## src/rtl/game_speed_pkg.sv

```systemverilog
// Shared types and defaults for the game speed controller.
// Provides the motion-state encoding and a borrow-safe saturating subtract.
package game_speed_pkg;

  typedef enum logic [1:0] {
    ST_IDLE   = 2'b00,
    ST_RUN    = 2'b01,
    ST_PAUSED = 2'b10
  } state_t;

  localparam int unsigned DEF_PERIOD_WIDTH = 31;
  localparam int unsigned DEF_INIT_PERIOD  = 50_000_000;
  localparam int unsigned DEF_MIN_PERIOD   = 2;
  localparam int unsigned DEF_STEP         = 1_000_000;

  // max(value - step, floor); the extra borrow bit keeps a large step from wrapping around.
  function automatic logic [63:0] sat_sub(input logic [63:0] value,
                                          input logic [63:0] step,
                                          input logic [63:0] floor);
    logic [64:0] diff;
    diff = {1'b0, value} - {1'b0, step};
    if (diff[64] || (diff[63:0] < floor)) return floor;
    return diff[63:0];
  endfunction

endpackage

```

## src/rtl/period_counter.sv

```systemverilog
// Free-running period counter: counts while enabled and pulses wrap on the
// cycle whose edge returns the count to zero.
module period_counter
  import game_speed_pkg::*;
#(
  parameter int unsigned PERIOD_WIDTH = DEF_PERIOD_WIDTH
) (
  input  logic                    clk,
  input  logic                    rst,
  input  logic                    en,
  input  logic                    clear,
  input  logic [PERIOD_WIDTH-1:0] period,
  output logic                    wrap
);

  localparam logic [PERIOD_WIDTH-1:0] ONE = PERIOD_WIDTH'(1);

  logic [PERIOD_WIDTH-1:0] count_q;

  // >= rather than ==: a period shrunk while paused below the held count wraps on the next run edge.
  assign wrap = en && (count_q >= (period - ONE));

  always_ff @(posedge clk or posedge rst) begin
    if (rst)        count_q <= '0;
    else if (clear) count_q <= '0;
    else if (wrap)  count_q <= '0;
    else if (en)    count_q <= count_q + ONE;
  end

endmodule

```

## src/rtl/game_speed_ctrl.sv

```systemverilog
// Game timing divider: IDLE/RUN/PAUSED sequencing, tick generation and period ramping.
// Define GAME_SPEED_SLOWCLK_EN to build the legacy slow_clk toggle register.
module game_speed_ctrl
  import game_speed_pkg::*;
#(
  parameter int unsigned PERIOD_WIDTH = DEF_PERIOD_WIDTH,
  parameter int unsigned INIT_PERIOD  = DEF_INIT_PERIOD,
  parameter int unsigned MIN_PERIOD   = DEF_MIN_PERIOD,
  parameter int unsigned STEP         = DEF_STEP
) (
  input  logic                    clk,
  input  logic                    rst,
  input  logic                    start,
  input  logic                    pause,
  input  logic                    stop,
  input  logic                    speed_up,
  input  logic                    speed_reset,
  output logic                    tick,
  output logic                    slow_clk,
  output logic [PERIOD_WIDTH-1:0] period,
  output logic [1:0]              state,
  output logic                    at_max_speed
);

  localparam logic [PERIOD_WIDTH-1:0] INIT_P = PERIOD_WIDTH'(INIT_PERIOD);
  localparam logic [PERIOD_WIDTH-1:0] MIN_P  = PERIOD_WIDTH'(MIN_PERIOD);

  state_t                  state_q, state_d;
  logic [PERIOD_WIDTH-1:0] period_q, period_d;
  logic                    pend_up_q, pend_up_d;
  logic                    pend_rst_q, pend_rst_d;
  logic                    tick_q;
  logic                    cnt_en, cnt_clear, wrap, apply;

  period_counter #(.PERIOD_WIDTH(PERIOD_WIDTH)) u_counter (
    .clk    (clk),
    .rst    (rst),
    .en     (cnt_en),
    .clear  (cnt_clear),
    .period (period_q),
    .wrap   (wrap)
  );

  // Command edges themselves never count: pausing/stopping freezes the count on that edge.
  assign cnt_en    = (state_q == ST_RUN) && !stop && !pause;
  assign cnt_clear = (state_q == ST_IDLE) || stop;
  // While running, period changes wait for the wrap so no partial period is ever produced.
  assign apply     = (state_q != ST_RUN) || wrap;

  // NOTE: every always_comb output gets a default first so no path leaves it unassigned (no latch).
  always_comb begin
    state_d = state_q;
    case (state_q)
      ST_IDLE:   if (!stop && start) state_d = ST_RUN;
      ST_RUN:    if (stop) state_d = ST_IDLE; else if (pause) state_d = ST_PAUSED;
      ST_PAUSED: if (stop) state_d = ST_IDLE; else if (pause) state_d = ST_RUN;
      default:   state_d = ST_IDLE;
    endcase
  end

  always_comb begin
    period_d   = period_q;
    pend_up_d  = pend_up_q  && !apply;
    pend_rst_d = pend_rst_q && !apply;
    if (apply) begin
      if (pend_rst_q)
        period_d = INIT_P;
      else if (pend_up_q)
        period_d = PERIOD_WIDTH'(sat_sub(64'(period_q), 64'(STEP), 64'(MIN_PERIOD)));
    end
    // Requests landing on an apply edge are kept for the next application.
    if (speed_reset) begin
      pend_rst_d = 1'b1;
      pend_up_d  = 1'b0;
    end else if (speed_up) begin
      pend_up_d = 1'b1;
    end
  end

  // NOTE: sequential state uses non-blocking assignments so all registers update from pre-edge values.
  always_ff @(posedge clk or posedge rst) begin
    if (rst) begin
      state_q    <= ST_IDLE;
      period_q   <= INIT_P;
      pend_up_q  <= 1'b0;
      pend_rst_q <= 1'b0;
      tick_q     <= 1'b0;
    end else begin
      state_q    <= state_d;
      period_q   <= period_d;
      pend_up_q  <= pend_up_d;
      pend_rst_q <= pend_rst_d;
      tick_q     <= wrap;
    end
  end

`ifdef GAME_SPEED_SLOWCLK_EN
  logic slow_q;

  always_ff @(posedge clk or posedge rst) begin
    if (rst)       slow_q <= 1'b0;
    else if (wrap) slow_q <= ~slow_q;
  end

  assign slow_clk = slow_q;
`else
  assign slow_clk = 1'b0;
`endif

  assign tick         = tick_q;
  assign period       = period_q;
  assign state        = state_q;
  assign at_max_speed = (period_q == MIN_P);

endmodule

```

## config.mk

```make
export PLATFORM = ihp-sg13g2
export DESIGN_NAME = game_speed_ctrl
export DESIGN_NICKNAME = d
export VERILOG_FILES = /design/src/rtl/game_speed_pkg.sv /design/src/rtl/period_counter.sv /design/src/rtl/game_speed_ctrl.sv
export SDC_FILE = /design/constraint.sdc
export NUM_CORES = 1
export LEC_CHECK = 0
export BUFFER_PORTS_ARGS = -buffer_cell sg13g2_buf_2
export CAP_MARGIN = 10
export CORE_MARGIN = 20
export CORE_UTILIZATION = 37
export DETAILED_ROUTE_END_ITERATION = 6
export PLACE_DENSITY = 0.66
export SLEW_MARGIN = 10
export SYNTH_ARGS = -nofsm -noshare
export SYNTH_HDL_FRONTEND = slang
export SYNTH_HIERARCHICAL = 1
export SYNTH_SLANG_ARGS = --single-unit
```

## constraint.sdc

```tcl
create_clock -name clk -period 2.95 [get_ports clk]
set_input_delay 0 -clock clk [delete_from_list [all_inputs] [get_ports clk]]
set_output_delay 0 -clock clk [all_outputs]
set_load 0.02 [all_outputs]
```

[Yosys cells after proc, flatten, opt, wreduce, memory -nomap -nowiden]
Cells that the tools add are included.
Word-level totals
  register bits after elaboration: 67
  output and inout port bits: 36
  word-level logic and storage cells: 55
Operators by class
  add/sub/neg operators: 3
  order comparisons: 2
  eq/ne operators: 7
  multiplexer cells: 20
  reduce and logical (&&, ||, !) cells: 17
Operators with widths (count)
  31-bit 2-to-1 mux: 7
  64-bit by 2-bit < comparator with 1-bit output (second input constant): 1
  31-bit by 20-bit subtractor with 32-bit output (second input constant): 1
  31-bit by 1-bit adder with 31-bit output (second input constant): 1
  31-bit by 2-bit equality test with 1-bit output (second input constant): 1
  31-bit greater-or-equal comparator: 1
  31-bit by 1-bit subtractor with 31-bit output (second input constant): 1
  2-bit 2-to-1 mux: 5
  1-bit 2-to-1 mux: 7
  1-bit logical AND: 6
  3-bit != test (second input constant): 2
  2-bit case mux with 3 select lines: 1
  2-bit by 1-bit != test with 1-bit output (second input constant): 2
  1-bit zero test: 3
  1-bit logical OR: 3
  3-bit AND reduction: 1
  3-bit nonzero test: 1
  2-bit by 1-bit equality test with 1-bit output (second input constant): 1
  2-bit equality test (second input constant): 1
  2-bit zero test: 1
  2-bit AND reduction: 1
  2-bit nonzero test: 1

[Logic depth before layout (Yosys ltp)]
Gate-level depths: netlist of run 1.
  word-level depth: 10
  depth in mapped cells: 23

[Cells and area by module]
Netlist of run 1, hierarchy kept.
Modules (own cells, without submodules)
  period_counter: instances 1, cells an instance 564, area an instance 6899.9 um^2, sequential area each 1518.7 um^2
  game_speed_ctrl: instances 1, cells an instance 261, area an instance 3652.2 um^2, sequential area each 1518.7 um^2

[Worst setup path after synthesis of run 1]
Ideal clock, no wire load.
  path kind: register to register
  from: reg period_q[20] (netlist: period[20])
  to: reg period_q[24] (netlist: period[24])
  setup time: 131 ps
  arrival time: 2713 ps
  setup slack: 107 ps
  stages on the path, launching flop included: 21
  period minus slack after synthesis: 2843 ps
  cell sequence: dfrbpq_1 buf_8 inv_1 nor4_1 nand4_1 or3_1 buf_4 or2_1 buf_4 nand3_1 nand4_1 a221oi_1 buf_4 buf_8 inv_1 a21oi_1 nor2_1 nor3_1 buf_1 nand3_1 o21ai_1
Between the ends
  elaborated cells on any way between the ends: 15
  those cells by class: 2 x add/sub; 2 x order compare; 7 x mux; 4 x reduce/logical
RTL lines
  start: declaration: RTL line game_speed_ctrl.sv:29  | logic [PERIOD_WIDTH-1:0] period_q, period_d;
  start signal: assignment: RTL line game_speed_ctrl.sv:90  | period_q <= period_d;
  31-bit by 1-bit subtractor with 31-bit output: RTL line period_counter.sv:21  | assign wrap = en && (count_q >= (period - ONE));
  31-bit greater-or-equal comparator: RTL line period_counter.sv:21
  1-bit logical AND: RTL line period_counter.sv:21
  net wrap: RTL line game_speed_ctrl.sv:33  | logic cnt_en, cnt_clear, wrap, apply;
  1-bit logical OR: RTL line game_speed_ctrl.sv:48  | assign apply = (state_q != ST_RUN) || wrap;
  2-bit AND reduction (no line)
The timed path passes the listed nets, and every way through them passes these cells. The select of a mux whose other input is x is not followed.
A chain may end at the register's enable or synchronous reset.

[Worst setup path after layout of run 1]
  from: reg period_q[1] (netlist: period[1])
  to: reg period_q[18] (netlist: period[18])
The elaborated chain is that of the path after synthesis.

==> results of run 1 <==
==> cells by family (layout without fill, tap and decap cells) <==
group           after synthesis  count (layout)  share of synthesized area (%)
other cells                   1              13                         0.0688
buf+inv                     131             221                           9.49
xor+xnor                     45              45                           6.19
compound gates              243             243                           23.9
simple gates                335             335                           30.2
flops                        62              62                           28.8
mux                           8               8                           1.38
==> layer usage <==
metal / wire (um) / global-route usage, % / vias to the layer above
Metal5: 35 / 0 / -
Metal4: 1240 / 0.0906 / 7
Metal3: 10400 / 11.3 / 222
Metal2: 12600 / 18.9 / 2961
Metal1: - / - / 3127
==> critical path: cells and delay by family, from the launching register on <==
kind / cells / cell delay [ns]
buf+inv: 3 / 0.38
flops: 1 / 0.25
compound gates: 7 / 0.93
simple gates: 7 / 1.05
==> final timing paths <==
kind | end | startpoint | slack [ns] | cells after the start
min in group clk | pend_up_q$_DFF_PP0_ | speed_up | 0.24 | 4
worst min-delay path | state[1]$_DFFE_PP0P_ | rst | 0.05 | 2
worst max register to register | period[18]$_DFFE_PP0P_ | period[1]$_DFFE_PP0P_ | 0.24 | 17
worst max-delay path | period[18]$_DFFE_PP0P_ | period[1]$_DFFE_PP0P_ | 0.24 | 17
worst min register to register | period[13]$_DFFE_PP1P_ | period[13]$_DFFE_PP1P_ | 0.32 | 2
max in group asynchronous | u_counter/count_q[17]$_DFFE_PP0P_ | rst | 2.36 | 4
==> cell usage in the layout (no fill, tap or decap), types with 36 or more instances in the layout <==
cell type and instances:
sg13g2_a21o_1 56, sg13g2_a21oi_1 84, sg13g2_buf_1 101, sg13g2_buf_2 42
sg13g2_dfrbpq_1 62, sg13g2_inv_1 54, sg13g2_nand2_1 48, sg13g2_nand2b_1 50
sg13g2_nor2_1 47, sg13g2_o21ai_1 73, sg13g2_xnor2_1 36
==> cell type report <==
cell class / count / area (um^2)
Sequential cell: 62 / 3040
Tie cell: 13 / 94.3
Multi-Input combinational cell: 631 / 6540
Fill cell: 1736 / 15400
Clock buffer: 17 / 749
Inverter: 52 / 283
Timing Repair Buffer: 150 / 1230
Clock inverter: 2 / 10.9
==> flip-flops by register name, summed over array words and instances (netlist names) <==
register,count
tick,1
state,2
pend_up_q,1
pend_rst_q,1
u_counter/count_q,31
period,26
==> repair_timing <==
item | CTS | global route
setup buffers | 0 | 10
setup endpoints to repair | 0 | 34
hold buffers | 6 | 0
hold endpoints to repair | 4 | 0
gates resized for setup | 0 | 5
==> power by group through the flow <==
stage	sequential (mW)	clock, mW	combinational, mW
after floorplan	1.20	0	0.173
after global placement	1.20	0	0.254
after detailed placement	1.20	0	0.255
after CTS	1.19	1.15	0.262
after global routing	1.19	1.19	0.295
final	1.19	1.14	0.270
==> Flow_metrics.wiki, run 1 <==
{| class="wikitable"
! Metric !! Value
|-
| #FFs+latches synth || 62
|-
| Final Setup Violations || 0
|-
| Max-capacitance violation count || 0
|-
| Non-Filler Cell Area, Final || 11,900 um^2
|-
| Main flop type after synthesis || sg13g2_dfrbpq_1
|-
| DRT Pass-1 Iters || 5
|-
| Clock slew at the register clock pins of the worst setup and hold paths || 0.03 ns
|-
| Final period utilization || 91.7%
|-
| Switching power summed over all nets || 0.519 mW
|-
| Leading cell types by total area after synthesis || sg13g2_dfrbpq_1 (29%), sg13g2_a21oi_1 (7.2%), sg13g2_a21o_1 (6.7%)
|-
| First-pass GRT wire length || 38,200 um
|-
| Total of warnings raised by yosys || 4
|-
| Setup TNS || 0 ns
|-
| Layout Nets || 934
|-
| Number of nets with antenna violations after detailed routing || 0
|-
| Critical Path Fanout Max || 7
|-
| Post-route DRC violation count || 0
|-
| Number of standard cells in the final layout excluding fillers || 927
|-
| Number of buffers on the longest clock path || 2
|-
| Instance area after placement || 11,000 um^2
|-
| Fraction of power spent switching nets || 20.0%
|-
| Post-synthesis area per instance || 12.8 um^2
|-
| Combinational fraction of design power || 10.4%
|-
| Layout Area Growth over Synthesis || 13.2%
|-
| Minimum hold slack || 0.0479 ns
|-
| Largest net degree at the start of global routing || 17
|-
| TritonCTS clock tree || built
|-
| Required time of the critical path || 3.13 ns
|-
| Worst-case vdd ir drop || 0.00738 V
|-
| Critical path launch point type || flip-flop
|-
| Via density per instance || 6.81
|-
| Overall die height || 209 um
|-
| Final WL || 24,300 um
|-
| Cell with the largest stage delay on the worst path || sg13g2_or4_1
|-
| Final Critical Period || 2.71 ns
|-
| Status || finished, violations left
|-
| Hold Path Class || input pin to async pin
|-
| Ordered list of cells on the worst path || or4_1, buf_1, nor2_1, nand4_1, a221oi_1, a221oi_1, nand3b_1, a221oi_1, a21oi_1, a21oi_1, nor2_1, nor3_1, buf_2, buf_1, nand3b_1, a21oi_1, a21o_1
|-
| Failing checks || fanout limit
|-
| Most used standard cell by instance count after synthesis || sg13g2_a21oi_1
|-
| P_leak || 1010 nW
|-
| Total track usage || 7.36%
|-
| Clk network pwr share || 43.9%
|-
| Num tapcells || 0
|-
| CP Data Arrival Time || 2.88 ns
|-
| F_max || 370 MHz
|-
| Netlist cell types || 33
|-
| Crit Path Category || flip-flop to flip-flop
|-
| Number of global-route vias before repair || 6,015
|-
| Count of placed standard cells including taps || 892
|-
| WL/cell || 26.2 um
|-
| Synthesized instance count || 825
|-
| Leading cell types by count after synthesis || sg13g2_a21oi_1 (84), sg13g2_o21ai_1 (73), sg13g2_dfrbpq_1 (62), sg13g2_a21o_1 (56)
|-
| Fin. max-slew vios || 0
|-
| Slew margin rel. || 82.4%
|-
| Weighted congestion reported at the end of routability-driven placement || 0.500
|-
| I/O pin count || 43
|-
| DRC marker count from the first detailed-route iteration || 381
|-
| Antenna diodes || 0
|-
| IO buf count || 36
|-
| CP max stage delay || 0.26 ns
|-
| Crit. End Element || flip-flop
|-
| CORE AREA || 27,400 um^2
|-
| Residual overflow from global routing || 0
|-
| Cell accounting for the most synthesized area || sg13g2_dfrbpq_1
|-
| Starting density of the core || 38.5%
|-
| Sequential Power Share || 45.7%
|-
| Final Hold Violating Endpoints || 0
|-
| Worst-case setup margin in the final layout || 0.245 ns
|-
| Clock buffer count from CTS || 17
|-
| H-tree level count || 4
|-
| Number of antenna violations at the first check in global routing || 0
|-
| Number of max-fanout violations in the final report || 1
|-
| Post-synthesis sequential area ratio || 28.8%
|-
| Clock insertion delay at the later pin of the skew report || 0.30 ns
|-
| Post-synth design cell area || 10,600 um^2
|-
| Internal Power || 2.08 mW
|-
| Placement Setup Slack || 0.0869 ns
|-
| Power density over the cells || 217 nW/um^2
|-
| Setup Skew || 0.00540 ns
|-
| Proportion of layout cells with a drive suffix above 1 || 7.77%
|-
| Via total after detailed routing || 6,317
|-
| Transition time at the pin with the least slew margin || 0.441 ns
|-
| Total power || 2.60 mW
|-
| Die Outline Area || 43,600 um^2
|-
| Die width || 209 um
|-
| Unrepaired setup endpoints after global routing || no
|-
| CTS sink cnt || 62
|-
| Synth top area share || 28.8%
|-
| Detail Placement HPWL || 18,800 um
|-
| Final cell utilization of the core || 43.6%
|-
| CTS Root Buffer Type || sg13g2_buf_8
|-
| Placement row count || 43
|}
Note: power is estimated with default switching activity, not from simulation.
==> run 2, diff against run 1 <==
--- a/config.mk
+++ b/config.mk
@@ -5,12 +5,12 @@
 export SDC_FILE = /design/constraint.sdc
 export NUM_CORES = 1
 export LEC_CHECK = 0
-export BUFFER_PORTS_ARGS = -buffer_cell sg13g2_buf_2
 export CAP_MARGIN = 10
-export CORE_MARGIN = 20
 export CORE_UTILIZATION = 37
+export CTS_BUF_LIST = sg13g2_buf_4
 export DETAILED_ROUTE_END_ITERATION = 6
-export PLACE_DENSITY = 0.66
+export DONT_BUFFER_PORTS = 1
+export PLACE_DENSITY = 0.64
 export SLEW_MARGIN = 10
 export SYNTH_ARGS = -nofsm -noshare
 export SYNTH_HDL_FRONTEND = slang
==> run 2 against run 1 <==
Net effect: the flow still finishes with violations (fanout limit); largest power group unchanged; power decreased by 28%; cell area down 6.1%; highest routed layer unchanged; critical endpoint is now pend_up_q$_DFF_PP0_; utilization down 3.6 points; sequential share of layout area grew 1.7 points; sequential power about the same; wire length fell by 3.4%; worst setup slack improved by 0.019 ns; register-to-register slack improved by 0.02 ns; clock power decreased by 62%; critical path depth fell by 3; largest cell class unchanged.
==> Flow_metrics.wiki, run 2 (synthesized netlist as in run 1, its figures left out) <==
{| class="wikitable"
! Metric !! Value
|-
| Starting density of the core || 37.7%
|-
| CORE AREA || 28,000 um^2
|-
| TritonCTS clock tree || built
|-
| Switching power summed over all nets || 0.408 mW
|-
| Crit. End Element || flip-flop
|-
| Total power || 1.88 mW
|-
| CP Data Arrival Time || 2.86 ns
|-
| Detail Placement HPWL || 18,200 um
|-
| Hold Path Class || input pin to async pin
|-
| Clk network pwr share || 23.0%
|-
| DRT Pass-1 Iters || 5
|-
| Clock slew at the register clock pins of the worst setup and hold paths || 0.04 ns
|-
| CP max stage delay || 0.37 ns
|-
| Post-route DRC violation count || 0
|-
| Final Setup Violations || 0
|-
| Transition time at the pin with the least slew margin || 0.427 ns
|-
| Failing checks || fanout limit
|-
| Clock buffer count from CTS || 17
|-
| Slew margin rel. || 83.0%
|-
| Number of global-route vias before repair || 5,904
|-
| Overall die height || 204 um
|-
| Largest net degree at the start of global routing || 17
|-
| Layout Nets || 906
|-
| Die width || 204 um
|-
| Power density over the cells || 167 nW/um^2
|-
| Number of nets with antenna violations after detailed routing || 0
|-
| Number of buffers on the longest clock path || 2
|-
| Number of standard cells in the final layout excluding fillers || 899
|-
| Minimum hold slack || 0.0660 ns
|-
| CTS sink cnt || 62
|-
| Internal Power || 1.47 mW
|-
| IO buf count || 0
|-
| Via total after detailed routing || 6,215
|-
| DRC marker count from the first detailed-route iteration || 510
|-
| Commonest non-fill, non-tap cell in the layout || sg13g2_buf_1
|-
| Most Frequent Cell on Critical Path || sg13g2_a21oi_1
|-
| WL/cell || 26.1 um
|-
| Crit Path Category || flip-flop to flip-flop
|-
| Antenna diodes || 0
|-
| Number of max-fanout violations in the final report || 1
|-
| Sequential Power Share || 62.9%
|-
| Clock insertion delay at the later pin of the skew report || 0.30 ns
|-
| Critical path launch point type || flip-flop
|-
| Cell depth of the worst flop-to-flop path || 14
|-
| Max FFs per register || 31
|-
| Number of antenna violations at the first check in global routing || 0
|-
| I/O pin count || 43
|-
| Via density per instance || 6.91
|-
| Total track usage || 7.57%
|-
| Final Hold Violating Endpoints || 0
|-
| Setup Skew || 0.00981 ns
|-
| Non-Filler Cell Area, Final || 11,200 um^2
|-
| Residual overflow from global routing || 0
|-
| Instance area after placement || 10,700 um^2
|-
| Max-capacitance violation count || 0
|-
| Final period utilization || 91.1%
|-
| Die Outline Area || 41,600 um^2
|-
| Worst-case vdd ir drop || 0.00229 V
|-
| CTS Root Buffer Type || sg13g2_buf_4
|-
| Layout Area Growth over Synthesis || 6.28%
|-
| Register with the most flip-flops || u_counter/count_q
|-
| Weighted congestion reported at the end of routability-driven placement || 0.440
|-
| Most frequent cells in the layout || sg13g2_buf_1 (103), sg13g2_a21oi_1 (82), sg13g2_o21ai_1 (73)
|-
| H-tree level count || 4
|-
| F_max || 372 MHz
|-
| Fraction of power spent switching nets || 21.8%
|-
| Status || finished, violations left
|-
| Required time of the critical path || 3.12 ns
|-
| Ordered list of cells on the worst path || or4_1, or3_1, nor2_2, mux2_1, a221oi_1, and4_1, a21oi_1, a21oi_1, a21oi_2, nor2_2, buf_1, a21oi_1, nor2_1, dlygate4sd3_1
|-
| Num tapcells || 0
|-
| Count of placed standard cells including taps || 865
|-
| Placement row count || 44
|-
| Final cell utilization of the core || 40.0%
|-
| Fin. max-slew vios || 0
|-
| First-pass GRT wire length || 37,200 um
|-
| Combinational fraction of design power || 14.1%
|-
| Final Critical Period || 2.69 ns
|-
| Launch instance of the worst register-to-register path || period[1]$_DFFE_PP0P_
|-
| P_leak || 1080 nW
|-
| Reg-to-Reg End || pend_up_q$_DFF_PP0_
|-
| Critical Path Fanout Max || 6
|-
| Worst-case register-to-register setup slack || 0.26 ns
|-
| Proportion of layout cells with a drive suffix above 1 || 4.89%
|-
| Final WL || 23,400 um
|-
| Cell with the largest stage delay on the worst path || sg13g2_dlygate4sd3_1
|}
==> run 2: cell type report <==
| type | count | area (um^2) |
|---|---|---|
| clock buffers | 17 | 247 |
| clock inverters | 2 | 10.9 |
| fillers | 1831 | 16800 |
| inverters | 52 | 283 |
| multi-input cells | 631 | 6550 |
| flip-flops and latches | 62 | 3040 |
| tie cells | 13 | 94.3 |
| repair buffers | 122 | 996 |
==> run 2: routing by layer <==
| layer | wire length, um | vias to the layer above | track usage, % |
|---|---|---|---|
| Metal1 | - | 3075 | - |
| Metal4 | 1320 | 6 | 0 |
| Metal3 | 9980 | 210 | 11.3 |
| Metal2 | 12100 | 2924 | 20.0 |
| Metal5 | 49 | - | 0 |
==> run 2: how the worst max path moves through the flow <==
stage	cells after the start	startpoint	to
floorplan	20	period[20]$_DFFE_PP1P_	period[24]$_DFFE_PP0P_
global placement	16	period[19]$_DFFE_PP1P_	period[8]$_DFFE_PP0P_
detailed placement	15	period[19]$_DFFE_PP1P_	period[14]$_DFFE_PP1P_
CTS	16	period[19]$_DFFE_PP1P_	period[8]$_DFFE_PP0P_
global route	16	period[17]$_DFFE_PP1P_	pend_up_q$_DFF_PP0_
finish	14	period[1]$_DFFE_PP0P_	pend_up_q$_DFF_PP0_
==> run 2: critical path, delay by kind of cell (launching register included) <==
family	cells	cell delay (ns)
AO/OA/AOI/OAI	5	0.58
AND/OR/NAND/NOR	6	1.09
buffers and inverters	2	0.50
flip-flops	1	0.22
multiplexers	1	0.19
==> run 2: repair_timing <==
item	4_1_cts	5_1_grt
setup buffers	0	8
endpoints found under the hold margin	10	0
gates resized for setup	0	11
hold buffers	7	0
setup endpoints to repair	0	33
==> run 2: per-stage QoR <==
stage | setup slack, ns | TNS, ns
2_1_floorplan | 0.107 | 0
3_5_place_dp | 0.0728 | 0
6_report | 0.263 | 0
5_1_grt | -0.00592 | -0.00592
4_1_cts | 0.0454 | 0
3_3_place_gp | 0.126 | 0
==> run 2: power by group through the flow <==
stage / logic [mW] / clock network (mW) / registers, mW
floorplan: 0.173 / 0 / 1.20
global placement: 0.247 / 0 / 1.19
detailed placement: 0.247 / 0 / 1.19
CTS: 0.255 / 0.440 / 1.18
global route: 0.293 / 0.474 / 1.18
finish: 0.265 / 0.431 / 1.18
==> run 3, diff against run 2 <==
--- a/config.mk
+++ b/config.mk
@@ -5,12 +5,14 @@
 export SDC_FILE = /design/constraint.sdc
 export NUM_CORES = 1
 export LEC_CHECK = 0
+export ABC_AREA = 1
 export CAP_MARGIN = 10
+export CORE_MARGIN = 20
 export CORE_UTILIZATION = 37
 export CTS_BUF_LIST = sg13g2_buf_4
 export DETAILED_ROUTE_END_ITERATION = 6
 export DONT_BUFFER_PORTS = 1
-export PLACE_DENSITY = 0.64
+export PLACE_DENSITY = 0.65
 export SLEW_MARGIN = 10
 export SYNTH_ARGS = -nofsm -noshare
 export SYNTH_HDL_FRONTEND = slang
==> run 3 against run 2 <==
Net effect: the run still ends with fanout limit unresolved; clock power is 3% lower; sequential share of layout area is 5.5 points higher; critical path type unchanged; flip-flop and latch count stayed put; largest power group unchanged; fmax is 2.6% lower.
==> Flow_metrics.wiki, run 3 <==
{| class="wikitable"
! Metric !! Value
|-
| Status || finished, violations left
|-
| Failing checks || fanout limit
|-
| Post-synthesis sequential area ratio || 36.2%
|-
| Slew margin rel. || 86.5%
|-
| Num tapcells || 0
|-
| Critical Path Fanout Max || 7
|-
| CORE AREA || 22,100 um^2
|-
| Final Hold Violating Endpoints || 0
|-
| Starting density of the core || 37.8%
|-
| Worst-case vdd ir drop || 0.00236 V
|-
| Detail Placement HPWL || 12,500 um
|-
| Transition time at the pin with the least slew margin || 0.337 ns
|-
| CP max stage delay || 0.18 ns
|-
| H-tree level count || 4
|-
| Leading cell types by total area after synthesis || sg13g2_dfrbpq_1 (36%), sg13g2_nand2_1 (15%), sg13g2_xnor2_1 (6.1%)
|-
| Die width || 191 um
|-
| Residual overflow from global routing || 0
|-
| CTS Root Buffer Type || sg13g2_buf_4
|-
| I/O pin count || 43
|-
| Cell accounting for the most synthesized area || sg13g2_dfrbpq_1
|-
| Cell with the largest stage delay on the worst path || sg13g2_dfrbpq_1
|-
| IO buf count || 0
|-
| Commonest non-fill, non-tap cell in the layout || sg13g2_nand2_1
|-
| Synthesized instance count || 666
|-
| F_max || 363 MHz
|-
| WL/cell || 21.0 um
|-
| Post-synthesis area per instance || 12.6 um^2
|-
| Count of placed standard cells including taps || 709
|-
| Critical path launch point type || flip-flop
|-
| Number of buffers on the longest clock path || 2
|-
| Post-synth design cell area || 8380 um^2
|-
| Total of warnings raised by yosys || 4
|-
| Max FFs per register || 31
|-
| Setup TNS || 0 ns
|-
| Number of antenna violations at the first check in global routing || 0
|-
| Unrepaired setup endpoints after global routing || yes
|-
| Minimum hold slack || 0.153 ns
|-
| Fin. max-slew vios || 0
|-
| Total power || 2.33 mW
|-
| Clock slew at the register clock pins of the worst setup and hold paths || 0.04 ns
|-
| Hold Path Class || input pin to flip-flop
|-
| P_leak || 829 nW
|-
| Number of max-fanout violations in the final report || 1
|-
| DRC marker count from the first detailed-route iteration || 195
|-
| DRT Pass-1 Iters || 4
|-
| CTS sink cnt || 62
|-
| Crit. End Element || flip-flop
|-
| Clock insertion delay at the later pin of the skew report || 0.28 ns
|-
| Most Frequent Cell on Critical Path || sg13g2_nand2_2
|-
| Most used standard cell by instance count after synthesis || sg13g2_nand2_1
|-
| Via total after detailed routing || 4,179
|-
| Layout Area Growth over Synthesis || 11.2%
|-
| Final WL || 15,900 um
|-
| Total track usage || 5.98%
|-
| Final Critical Period || 2.76 ns
|-
| Largest net degree at the start of global routing || 17
|-
| First-pass GRT wire length || 25,200 um
|-
| Placement row count || 39
|-
| TritonCTS clock tree || built
|-
| Overall die height || 191 um
|-
| Setup Skew || 0.00970 ns
|-
| Final cell utilization of the core || 42.1%
|-
| Die Outline Area || 36,300 um^2
|-
| Worst-case register-to-register setup slack || 0.19 ns
|-
| Clock buffer count from CTS || 17
|-
| Layout Nets || 764
|-
| Leading cell types by count after synthesis || sg13g2_nand2_1 (171), sg13g2_inv_1 (86), sg13g2_nor2_1 (63), sg13g2_dfrbpq_1 (62), sg13g2_xnor2_1 (35)
|-
| Post-route DRC violation count || 0
|-
| Final period utilization || 93.5%
|-
| Number of global-route vias before repair || 4,122
|-
| Number of standard cells in the final layout excluding fillers || 757
|-
| Via density per instance || 5.52
|-
| Final Setup Violations || 0
|-
| Power density over the cells || 250 nW/um^2
|-
| Register with the most flip-flops || u_counter/count_q
|-
| Max-capacitance violation count || 0
|-
| Weighted congestion reported at the end of routability-driven placement || 0.506
|-
| Main flop type after synthesis || sg13g2_dfrbpq_1
|-
| Proportion of layout cells with a drive suffix above 1 || 13.9%
|-
| #FFs+latches synth || 62
|-
| Synth top area share || 36.2%
|-
| CP Data Arrival Time || 2.92 ns
|-
| Netlist cell types || 32
|-
| Antenna diodes || 0
|-
| Number of inserted filler cells in the final layout || 1,434
|-
| Number of nets with antenna violations after detailed routing || 0
|-
| Crit Path Category || flip-flop to flip-flop
|-
| Most frequent cells in the layout || sg13g2_nand2_1 (162), sg13g2_inv_1 (86), sg13g2_dfrbpq_1 (62)
|-
| Required time of the critical path || 3.11 ns
|}
[run 3: changes by cell type after synthesis, moves of 31 or more]
cell,previous run,this run
sg13g2_buf_1,52,11
sg13g2_nor2b_2,0,31
sg13g2_nand2b_1,50,8
sg13g2_nand2_1,48,171
sg13g2_a21oi_1,84,25
sg13g2_a21o_1,56,3
sg13g2_inv_1,52,86
sg13g2_o21ai_1,73,17
[run 3: cell type report]
cell class / count / area [um^2] / area share [%]
Multi-Input combinational cell: 497 / 4710 / 50.6
Sequential cell: 62 / 3040 / 32.6
Timing Repair Buffer: 73 / 695 / 7.46
Inverter: 89 / 494 / 5.30
Clock buffer: 17 / 247 / 2.65
Tie cell: 17 / 123 / 1.32
Clock inverter: 2 / 10.9 / 0.117
[run 3: stage by stage]
| step | cell area, um^2 | worst slack (ns) |
|---|---|---|
| finish | 9320 | 0.193 |
| global route | 9320 | -0.0847 |
| CTS | 9060 | 0.0293 |
| detailed placement | 8630 | -0.0330 |
| global placement | 8630 | 0.105 |
| floorplan | 8500 | 0.0729 |
[run 3: cells by family after synthesis]
| logic type | synth area share, % |
|---|---|
| AOI/OAI and AO/OA | 6.60 |
| DFF | 36.2 |
| other | 0.0866 |
| xor gates and xnor gates | 8.14 |
| and+or+nand+nor | 40.7 |
| buffers and inverters | 8.20 |
[run 3: path summary, 6_finish.rpt]
| kind | startpoint | to | cells after the start |
|---|---|---|---|
| min in group asynchronous | rst | tick$_DFF_PP0_ | 2 |
| worst max-delay path | period[1]$_DFFE_PP0P_ | period[8]$_DFFE_PP0P_ | 30 |
| max in group asynchronous | rst | period[22]$_DFFE_PP1P_ | 5 |
| worst max register to register | period[1]$_DFFE_PP0P_ | period[8]$_DFFE_PP0P_ | 30 |
| worst min register to register | period[23]$_DFFE_PP1P_ | period[23]$_DFFE_PP1P_ | 2 |
| worst min-delay path | speed_reset | pend_up_q$_DFF_PP0_ | 2 |
[run 3: metal layers]
| layer | global-route usage [%] | wire, um | up-vias |
|---|---|---|---|
| Metal1 | - | - | 2309 |
| Metal2 | 14.4 | 8540 | 1806 |
| Metal3 | 9.99 | 6940 | 61 |
| Metal4 | 0.0247 | 369 | 3 |
| Metal5 | 0 | 19 | - |
[run 3: where the power goes]
part | total, mW | switching [mW] | internal [mW]
Clock | 0.417 | 0.205 | 0.211
Combinational | 0.627 | 0.382 | 0.245
Sequential | 1.28 | 0.0487 | 1.24
Total | 2.33 | 0.635 | 1.69
[run 3: worst max-delay path, delay by kind of cell (launching register included)]
family / cells / cell delay (ns)
buffers and inverters: 6 / 0.44
flip-flops: 1 / 0.18
AND/OR/NAND/NOR: 24 / 2.00
[run 3: repair_timing]
action	4_1_cts	5_1_grt
endpoints found under the hold margin	11	0
pin swaps	0	13
hold buffers	9	0
resized for setup	1	25
endpoints found under the setup margin	14	35
setup buffers	1	19
